<file path="src/rtl/cnt_seq_pkg.sv">
// cnt_seq_pkg: shared state encoding and default width for the counter sequencer
package cnt_seq_pkg;
   localparam int CNT_WIDTH = 4;
   typedef enum logic [1:0] {
      ST_IDLE  = 2'd0,
      ST_RUN   = 2'd1,
      ST_PAUSE = 2'd2,
      ST_DONE  = 2'd3
   } state_t;
endpackage

</file>
<file path="src/rtl/cnt_seq_core.sv">
// cnt_core: registered up/down counter with synchronous load and step enable
module cnt_core #(
   parameter int WIDTH = 4
) (
   input  logic             clk,
   input  logic             rst,
   input  logic             i_load,
   input  logic [WIDTH-1:0] i_load_val,
   input  logic             i_en,
   input  logic             i_dir_down,
   output logic [WIDTH-1:0] o_cnt
);
   // load wins over stepping; otherwise step by one in the requested direction
   always_ff @(posedge clk or posedge rst)
      if (rst)
         o_cnt <= '0;
      else if (i_load)
         o_cnt <= i_load_val;
      else if (i_en)
         o_cnt <= i_dir_down ? o_cnt - 1'b1 : o_cnt + 1'b1;
endmodule

</file>
<file path="src/rtl/cnt_sequencer.sv">
// cnt_sequencer: start/stop/pause run controller wrapped around a counter core
module cnt_sequencer
   import cnt_seq_pkg::*;
#(
   parameter int WIDTH = CNT_WIDTH
) (
   input  logic             clk,
   input  logic             rst,
   input  logic             start,
   input  logic             stop,
   input  logic             pause,
   input  logic [WIDTH-1:0] tc,
   input  logic             dir_down,
   input  logic             periodic,
   output logic [WIDTH-1:0] cnt,
   output logic             busy,
   output logic             wrap,
   output logic             done
);
   state_t           r_state;
   logic [WIDTH-1:0] r_tc;
   logic             r_dir;
   logic             r_per;
   logic             r_busy;
   logic             r_wrap;
   logic             r_done;
   logic [WIDTH-1:0] w_cnt;
   logic [WIDTH-1:0] w_s_new;
   logic [WIDTH-1:0] w_s_lat;
   logic [WIDTH-1:0] w_e_lat;
   logic [WIDTH-1:0] w_load_val;
   logic             w_at_end;
   logic             w_accept;
   logic             w_stepping;
   logic             w_reload;
   logic             w_load;
   logic             w_en;
   // start/end values, and what the counter does this edge (stop > start > pause > step)
   always_comb begin
      w_s_new    = dir_down ? tc : '0;
      w_s_lat    = r_dir ? r_tc : '0;
      w_e_lat    = r_dir ? '0 : r_tc;
      w_at_end   = (w_cnt == w_e_lat);
      w_accept   = !stop && start && (r_state == ST_IDLE || r_state == ST_DONE);
      w_stepping = (r_state == ST_RUN) && !stop && !pause;
      w_reload   = w_stepping && w_at_end && r_per;
      w_en       = w_stepping && !w_at_end;
      w_load     = stop || w_accept || w_reload;
      w_load_val = stop ? '0 : (w_accept ? w_s_new : w_s_lat);
   end
   cnt_core #(.WIDTH(WIDTH)) u_core (
      .clk        (clk),
      .rst        (rst),
      .i_load     (w_load),
      .i_load_val (w_load_val),
      .i_en       (w_en),
      .i_dir_down (r_dir),
      .o_cnt      (w_cnt)
   );
   // run-state machine with input latches and registered status pulses
   always_ff @(posedge clk or posedge rst)
      if (rst) begin
         r_state <= ST_IDLE;
         r_tc    <= '0;
         r_dir   <= 1'b0;
         r_per   <= 1'b0;
         r_busy  <= 1'b0;
         r_wrap  <= 1'b0;
         r_done  <= 1'b0;
      end else begin
         r_wrap <= w_reload;
         r_done <= 1'b0;
         if (stop) begin
            r_state <= ST_IDLE;
            r_busy  <= 1'b0;
         end else if (w_accept) begin
            r_state <= ST_RUN;
            r_tc    <= tc;
            r_dir   <= dir_down;
            r_per   <= periodic;
            r_busy  <= 1'b1;
         end else
            case (r_state)
               ST_RUN:
                  if (pause)
                     r_state <= ST_PAUSE;
                  else if (w_at_end && !r_per) begin
                     r_state <= ST_DONE;
                     r_busy  <= 1'b0;
                     r_done  <= 1'b1;
                  end
               ST_PAUSE: if (!pause) r_state <= ST_RUN;
               ST_DONE:  r_state <= ST_IDLE;
               default:  r_state <= ST_IDLE;
            endcase
      end
   assign cnt  = w_cnt;
   assign busy = r_busy;
   assign wrap = r_wrap;
   assign done = r_done;
endmodule

</file>
<file path="config.mk">
export PLATFORM = asap7
export DESIGN_NAME = cnt_sequencer
export DESIGN_NICKNAME = d
export VERILOG_FILES = /design/src/rtl/cnt_seq_pkg.sv /design/src/rtl/cnt_seq_core.sv /design/src/rtl/cnt_sequencer.sv
export SDC_FILE = /design/constraint.sdc
export NUM_CORES = 1
export LEC_CHECK = 0
export ABC_AREA = 0
export BUFFER_PORTS_ARGS = -buffer_cell BUFx2_ASAP7_75t_R
export CELL_PAD_IN_SITES_DETAIL_PLACEMENT = 1
export CELL_PAD_IN_SITES_GLOBAL_PLACEMENT = 1
export CORE_MARGIN = 1.5
export CORE_UTILIZATION = 35
export CORNER = WC
export CTS_CLUSTER_DIAMETER = 8
export DETAILED_ROUTE_END_ITERATION = 12
export PLACE_DENSITY_LB_ADDON = 0.15
export SETUP_SLACK_MARGIN = 5.0
export SLEW_MARGIN = 0
export SYNTH_ARGS = -nofsm -noshare
export SYNTH_HDL_FRONTEND = slang
export SYNTH_SLANG_ARGS = --single-unit
export TNS_END_PERCENT = 1
</file>
<file path="constraint.sdc">
# times in ps, capacitances in fF
create_clock -name clk -period 1140 [get_ports clk]
set_clock_uncertainty 20 [all_clocks]
set_input_delay 57 -clock clk [delete_from_list [all_inputs] [get_ports clk]]
set_output_delay 57 -clock clk [all_outputs]
set_load 2 [all_outputs]
</file>
# After elaboration in Yosys (flattened, before gate mapping)
# Cells that the tools add are included.
dict set report totals {
  out_inout_bits 7
  wordCells 64
  regBits 15
  inputBits 11
}
dict set report op_classes {
  addsub 2
  eq_ne 7
  bitwise 1
  reduce_logical 22
  muxes 24
}
# op n
set op_table {}
lappend op_table {{$mux 4} 8}
lappend op_table {{$mux 1} 10}
lappend op_table {{$mux 2} 5}
lappend op_table {{$logic_and 1x1->1} 8}
lappend op_table {{$reduce_bool 3->1} 2}
lappend op_table {{$ne 5x4->1 const B} 1}
lappend op_table {{$add 4x1->4 const B} 1}
lappend op_table {{$eq 2x2->1 const B} 2}
lappend op_table {{$eq 4x4->1} 1}
lappend op_table {{$logic_not 1->1} 4}
lappend op_table {{$ne 4x4->1 const B} 1}
lappend op_table {{$pmux 2 s2} 1}
lappend op_table {{$reduce_and 2->1} 2}
lappend op_table {{$sub 4x1->4 const B} 1}
lappend op_table {{$logic_or 1x1->1} 3}
lappend op_table {{$ne 3x2->1 const B} 1}
lappend op_table {{$reduce_and 3->1} 1}
lappend op_table {{$eq 2x1->1 const B} 1}
lappend op_table {{$logic_not 2->1} 1}
lappend op_table {{$reduce_bool 2->1} 1}
lappend op_table {{$not 1->1} 1}

# Depth between registers and ports, before layout
# Gate-level depths: netlist of run 1.
dict set report depth {
  ltp_word 8
  mapped_depth 7
  ltp_nobuf 7
}

# By module
# A second synthesis of run 1 with hierarchy kept.
dict set report hier_totals {
  hier_cells 126
  area_unflattened_um2 15.615
}
# mod seq_area_each_um2 cells_each area_per_inst_um2 instances
set by_module_without_submodules {}
lappend by_module_without_submodules {cnt_sequencer 4.170 91 11.183 1}
lappend by_module_without_submodules {cnt_core 1.516 35 4.432 1}

# Worst setup path before layout of run 1
# Ideal clock, no wire load.
dict set report synth_timing {
  path_type {flip-flop to flip-flop}
  start {register u_core.o_cnt[0]}
  end {register u_core.o_cnt[2]}
  arrival_ps 402.0
  n_path_buf 0
  stages_incl_launch_ff 8
  required_ps 1081.1
  slack_ps 679.1
  setup_ps 38.9
  cell_sequence {DFFASRHQNx1 > INVx4 > AND3x1 > OA211x2 > OA22x2 > AO21x2 > AO32x1 > AOI221x1}
}
dict set report synth_via {
  elab_chain_cells 5
  elab_cells_between_ends 12
  classes_between {2 x add/sub; 1 x eq/ne; 3 x mux; 6 x reduce/logical}
}
# item line
set synth_lines {}
lappend synth_lines {{start: declaration} cnt_seq_core.sv:11} ;# output logic [WIDTH-1:0] o_cnt
lappend synth_lines {{start signal: assignment} cnt_seq_core.sv:18} ;# o_cnt <= i_load_val;
lappend synth_lines {{start signal: assignment} cnt_seq_core.sv:20} ;# o_cnt <= i_dir_down ? o_cnt - 1'b1 : o_cnt + 1'b1;
lappend synth_lines {{branches (longest 5 deep; another with $add 4x1->4)} -}
# Parallel ways; which one is timed is not known. The select of a mux whose other input is x is not followed.
# A chain may end at the register's enable or synchronous reset.

# Worst setup path in the final report of run 1
dict set report layout_timing {
  start {register r_state[0]}
  end {register u_core.o_cnt[0]}
}
dict set report layout_via {
  elab_chain_cells 7
  elab_cells_between_ends 16
  classes_between {2 x eq/ne; 3 x mux; 11 x reduce/logical}
}
# item line
set layout_lines {}
lappend layout_lines {{start: declaration} cnt_sequencer.sv:20} ;# state_t r_state;
lappend layout_lines {{start signal: assignment} cnt_sequencer.sv:63} ;# r_state <= ST_IDLE;
lappend layout_lines {{start signal: assignment} cnt_sequencer.sv:74} ;# r_state <= ST_IDLE;
lappend layout_lines {{start signal: assignment} cnt_sequencer.sv:77} ;# r_state <= ST_RUN;
lappend layout_lines {{$eq 2x1->1} cnt_sequencer.sv:45} ;# w_stepping = (r_state == ST_RUN) && !stop && !pause;
lappend layout_lines {{$logic_and 1x1->1 (2 in series)} cnt_sequencer.sv:45}
lappend layout_lines {{$logic_and 1x1->1 (2 in series)} cnt_sequencer.sv:46} ;# w_reload = w_stepping && w_at_end && r_per;
lappend layout_lines {{$logic_or 1x1->1} cnt_sequencer.sv:48} ;# w_load = stop || w_accept || w_reload;
lappend layout_lines {{$mux 4 or $reduce_bool 2->1 (tied branches)} -}
# Several ways; a longest one is shown, not always the timed one.

==> summary.md, run 1 <==
| Metric | Value |
|---|---|
| Worst Setup Start Kind | flip-flop |
| Largest stage delay, worst path | 118 ps |
| Synth Cell Area | 16.1 um2 |
| Tot Pwr | 58.3 uW |
| CP Buf/Inv Count | 1 |
| Vias in the first global route | 1,216 |
| Most frequent cells in the layout | BUFx2, INVx1, DFFASRHQNx1, TIEHIx1, OA21x2 |
| H-tree Lvls | 1 |
| Worst Setup End Kind | flip-flop |
| CTS max path bufs | 2 |
| WL/cell | 1.72 um |
| Diode count | 0 |
| Crit Path Max Fanout | 12 |
| Worst-skew pair later-pin latency | 65 ps |
| CTS tree | built |
| Worst path slowest cell | DFFASRHQNx1 |
| Via count | 1,218 |
| Leakage power | 0.171 uW |
| Full die area | 95.7 um2 |
| Share of layout cells above drive strength 1 | 37.6% |
| Most common cell after layout, fill and taps aside | BUFx2 |
| Largest net degree at the start of global routing | 16 |
| Headroom to the max-slew limit | 34.6% |
| Min-Delay Path Class | input pin to async pin |
| Vias/cell | 5.94 |
| Final HPWL DP | 282 um |
| Crit share post-route | 48.6% |
| Clock buffer count from CTS | 3 |
| Die height | 9.78 um |
| Max-slew violation count | 0 |
| Fmax | 1800 MHz |
| Setup Viol. Count Final | 0 |
| Sequential share of the synthesized area | 35.3% |
| Run status | complete, no violations |
| Distinct cell type count after synthesis | 37 |
| Area grow syn2layout | 19.4% |
| Post-route DRC | 0 |
| Worst-Margin Slew | 209 ps |
| Post-Synthesis Cells | 127 |
| # fillers | 320 |
| Gr ovfl total | 0 |
| Max Cap Viol | 0 |
| Die Wd | 9.78 um |
| Yosys warning count | 1 |
| Iter 0 DRT Violations | 30 |
| Global-route wire length before repair | 586 um |
| WL final | 352 um |
| Crit-path leading delay family | simple AND/OR/NAND/NOR gates |
| WHS | 18.2 ps |
| DRT Pass-1 Iters | 2 |
| Root Driver | BUFx2 |
| #FFs+latches synth | 15 |
| Fraction of registers with async set/reset | 100% |
| Hold Vio Cnt, Final | 0 |
| GRT Util Overall | 4.63% |
| Pwr/cell area | 3030 mW/mm2 |
| Total clock sinks | 15 |
| Final worst path period need | 554 ps |
| Setup tns final | 0 ps |
| Critical path class | flip-flop to flip-flop |
| Post-Synthesis Mean Instance Area | 0.127 um2 |
| RSZ-0062 raised after global routing | false |
| WP data arrival | 573 ps |
| Worst-path clk slew | 44 ps |
| Ports | 18 |
| Antenna Nets Post-Route | 0 |
| Routability congestion estimate | 0.487 |
| CP Cell Sequence | XOR2x2 -> OR3x1 -> AND2x2 -> INVx1 -> AO21x1 -> AO221x1 -> OA21x2 |
| Starting Density | 36.8% |
| Final nets | 170 |
| Total core area | 43.7 um2 |
| Post-synth top flop | DFFASRHQNx1 |
| Rows | 24 |
| Port Buf Inserts | 17 |
| Maximum vdd ir drop | 0.467 mV |
| Critical Path RT | 1159 ps |
## worst reg2reg max path, stage by stage (launching register included)
cell	delay, ps
DFFASRHQNx1	118
XOR2x2	65
OR3x1	93
AND2x2	77
INVx1	29
AO21x1	46
AO221x1	49
OA21x2	33
## layout make-up
type / count / area [um2] / area share, %
Multi-Input combinational cell: 82 / 8.79 / 45.7
Sequential cell: 15 / 5.69 / 29.6
Tap cell: 48 / 1.40 / 7.28
Timing Repair Buffer: 18 / 1.31 / 6.82
Inverter: 23 / 1.09 / 5.69
Tie cell: 15 / 0.656 / 3.41
Clock buffer: 4 / 0.292 / 1.52
## metrics by stage
stage          utilization, %  std cells  setup WS, ps  area (um2)
6_report                 44.0        205           586        19.2
3_5_place_dp             43.1        200           590        18.9
2_1_floorplan               -        141           679        16.7
3_3_place_gp             43.1        200           595        18.9
4_1_cts                  44.0        205           583        19.2
5_1_grt                  44.0        205           570        19.2
## final timing paths
check,cells past startpoint,startpoint,slack [ps],endpoint
worst max-delay path,7,r_state[0]$_DFFE_PP0P_,586,u_core.o_cnt[0]$_DFFE_PP0P_
worst min register to register,2,busy$_DFFE_PP0P_,79,busy$_DFFE_PP0P_
max in group asynchronous,2,rst,1038,r_tc[3]$_DFFE_PP0P_
min in group clk,2,start,19,r_state[0]$_DFFE_PP0P_
worst min-delay path,2,rst,18,u_core.o_cnt[2]$_DFFE_PP0P_
worst max register to register,7,r_state[0]$_DFFE_PP0P_,586,u_core.o_cnt[0]$_DFFE_PP0P_
## routing by layer
layer	wire, um	part of all wire, %	GRT usage, %	up-vias
M3	171	49	9.12	45
M1	-	-	-	478
M7	0	0	0	-
M6	0	0	0	0
M5	12	3.4	1.51	0
M2	151	43	10.4	681
M4	18	5.1	1.37	14
## synthesized netlist by cell type, drive strengths merged, types with 2 or more instances
cell	n	share of area, %
INV	23	6.8
DFFASRHQN	15	35
OA21	12	7.6
AND3	10	5.5
AO21	8	4.4
NAND2	7	4.2
OR3	7	3.8
BUF	6	3.1
OA211	5	3.6
OR2	4	2.2
AND2	3	1.6
AO32	3	2.2
NOR2	3	1.6
OR4	3	2.1
AND4	2	1.3
AOI21	2	1.4
XNOR2	2	2.0
XOR2	2	2.0
## power by group
group,leakage (uW),switching (uW),internal (uW),total (uW)
Sequential,0.0351,6.15,14.9,21.1
Clock,0.00377,4.01,2.77,6.79
Combinational,0.132,13.2,17.0,30.4
Total,0.171,23.4,34.7,58.3
## registers in the layout, indices dropped and copies added, names as in the netlist
name,flops
wrap,1
busy,1
r_dir,1
r_per,1
r_state,2
done,1
u_core.o_cnt,4
r_tc,4
## kinds of logic (layout without fill, tap and decap cells)
kind of cell,count (synthesis),count (layout),synth area share [%]
compound gates,35,35,24.3
xor+xnor,4,4,3.98
fa+ha+maj,1,1,1.27
buf+inv,29,45,9.86
flops,15,15,35.3
other cells,1,15,0.271
simple gates,42,42,25.0
## repair_timing
item | CTS | global route
hold buffers | 1 | 0
setup buffers | 0 | 0
resized for setup | 0 | 0
endpoints found under the hold margin | 1 | 0
Note: power is estimated with default switching activity, not from simulation.
==> run 2: changes to the inputs <==
clock period = 457 ps   (was 1140 ps; I/O delays follow)
==> summary.md, run 2 (synthesized netlist as in run 1, its figures left out) <==
| Metric | Value |
|---|---|
| Post-Layout Cell Count | 236 |
| Critical Path RT | 473 ps |
| Biggest regs | r_tc x4, u_core.o_cnt x4, r_state x2 |
| Largest net degree at the start of global routing | 16 |
| Starting Density | 36.8% |
| Pre-CTS setup slack | -8.62 ps |
| Crit-path leading delay family | compound AO/OA/AOI/OAI gates |
| Vias/cell | 5.78 |
| Worst Setup Start Kind | flip-flop |
| Post-route DRC | 0 |
| Leakage power | 0.212 uW |
| Routed M2 length | 158 um |
| CTS tree | built |
| Critical path class | flip-flop to flip-flop |
| DRT Pass-1 Iters | 3 |
| WL/cell | 1.64 um |
| Global-route wire length before repair | 640 um |
| Gr ovfl total | 0 |
| Final worst path period need | 455 ps |
| Share of layout cells above drive strength 1 | 48.4% |
| WL final | 388 um |
| Total core area | 43.7 um2 |
| Area grow syn2layout | 35.9% |
| Most frequent cells in the layout | BUFx2, INVx1, DFFASRHQNx1, TIEHIx1, OA21x2 |
| Setup Viol. Count Final | 0 |
| Root Driver | BUFx2 |
| Headroom to the max-slew limit | 36.2% |
| Die Wd | 9.78 um |
| Rows | 24 |
| WP data arrival | 471 ps |
| Total clock sinks | 15 |
| Worst Setup End Kind | flip-flop |
| RSZ-0062 raised after global routing | true |
| Pwr/cell area | 7480 mW/mm2 |
| Final nets | 201 |
| Iter 0 DRT Violations | 45 |
| Largest stage delay, worst path | 105 ps |
| Placed Instances | 211 |
| Worst-path clk slew | 41 ps |
| Routability congestion estimate | 0.496 |
| Fmax | 2200 MHz |
| Vias in the first global route | 1,371 |
| Placed Instance Area | 19.8 um2 |
| M4 wire length | 22 um |
| Full die area | 95.7 um2 |
| Worst-skew pair later-pin latency | 65 ps |
| Clock buffer count from CTS | 3 |
| Post-route cell area | 21.9 um2 |
| Antenna Nets Post-Route | 0 |
| Worst path slowest cell | DFFASRHQNx1 |
| Hold Vio Cnt, Final | 0 |
| Crit Path Max Fanout | 6 |
| Crit share post-route | 99.5% |
| Setup tns final | 0 ps |
| H-tree Lvls | 1 |
| Diode count | 0 |
| Ports | 18 |
| Worst-Margin Slew | 204 ps |
| Die height | 9.78 um |
| Max-slew violation count | 0 |
| Final HPWL DP | 300 um |
| CP Buf/Inv Count | 1 |
| Max Cap Viol | 0 |
| Detail Route M3 WL | 196 um |
| Port Buf Inserts | 17 |
| CP Cell Sequence | INVx2 -> AO21x1 -> OA211x2 -> OA22x2 -> AO21x2 -> AO32x1 -> AOI221x1 |
| Min-Delay Path Class | input pin to flip-flop |
| Via count | 1,364 |
| Maximum vdd ir drop | 1.35 mV |
| CTS max path bufs | 2 |
| Fin worst setup slack | 2.20 ps |
| Run status | complete, no violations |
| GRT Util Overall | 5.13% |
| Most common cell after layout, fill and taps aside | BUFx2 |
-- run 2: cell types whose count changed in the layout (fill, tap and decap cells not counted), sizes merged --
| cell | change |
|---|---|
| BUF | +31 |
-- run 2: layout make-up --
cell class	count	area (um2)
tap	48	1.40
fill	319	21.8
timing repair buffer	49	3.85
clock buffer	4	0.292
multi-input combinational	82	8.92
tie	15	0.656
inverter	23	1.09
sequential	15	5.69
-- run 2: through the flow --
step                total power [uW]  utilization (%)  hold WS, ps
floorplan                        116                -         17.7
global placement                 135             45.3         43.8
detailed placement               136             45.3         43.9
CTS                              163             49.4         4.44
global route                     171             50.1         2.79
finish                           164             50.1         5.82
-- run 2: final timing paths --
check / start / slack, ps / cells past startpoint / endpoint
worst max-delay path: r_dir$_DFFE_PP0P_ / 2 / 7 / u_core.o_cnt[2]$_DFFE_PP0P_
worst min-delay path: dir_down / 6 / 3 / r_dir$_DFFE_PP0P_
worst max register to register: r_dir$_DFFE_PP0P_ / 2 / 7 / u_core.o_cnt[2]$_DFFE_PP0P_
worst min register to register: busy$_DFFE_PP0P_ / 81 / 2 / busy$_DFFE_PP0P_
max in group asynchronous: rst / 362 / 3 / r_dir$_DFFE_PP0P_
min in group asynchronous: rst / 7 / 3 / done$_DFF_PP0_
-- run 2: report_power, final --
part | internal (uW) | leakage (uW) | switching (uW)
Clock | 6.92 | 0.00377 | 10.0
Combinational | 55.9 | 0.174 | 46.0
Sequential | 37.2 | 0.0351 | 7.51
-- run 2: per-layer routing --
| layer | share of wire (%) | GRT usage, % | vias up |
|---|---|---|---|
| M7 | 0 | 0 | - |
| M6 | 0 | 0 | 0 |
| M5 | 3.1 | 1.68 | 0 |
| M4 | 5.7 | 1.33 | 12 |
| M3 | 51 | 10.4 | 49 |
| M2 | 41 | 11.5 | 764 |
| M1 | - | - | 539 |
-- run 2: worst register-to-register path, stage by stage, from the launching register on --
cell and delay (ps):
DFFASRHQNx1 105, INVx2 30, AO21x1 39, OA211x2 55, OA22x2 51, AO21x2 52, AO32x1 51, AOI221x1 25
-- run 2: timing repair --
action,CTS,global route
setup buffers,9,2
hold endpoints to repair,22,0
setup endpoints to repair,5,6
resized for setup,0,2
hold buffers,10,0
pin swaps,0,0
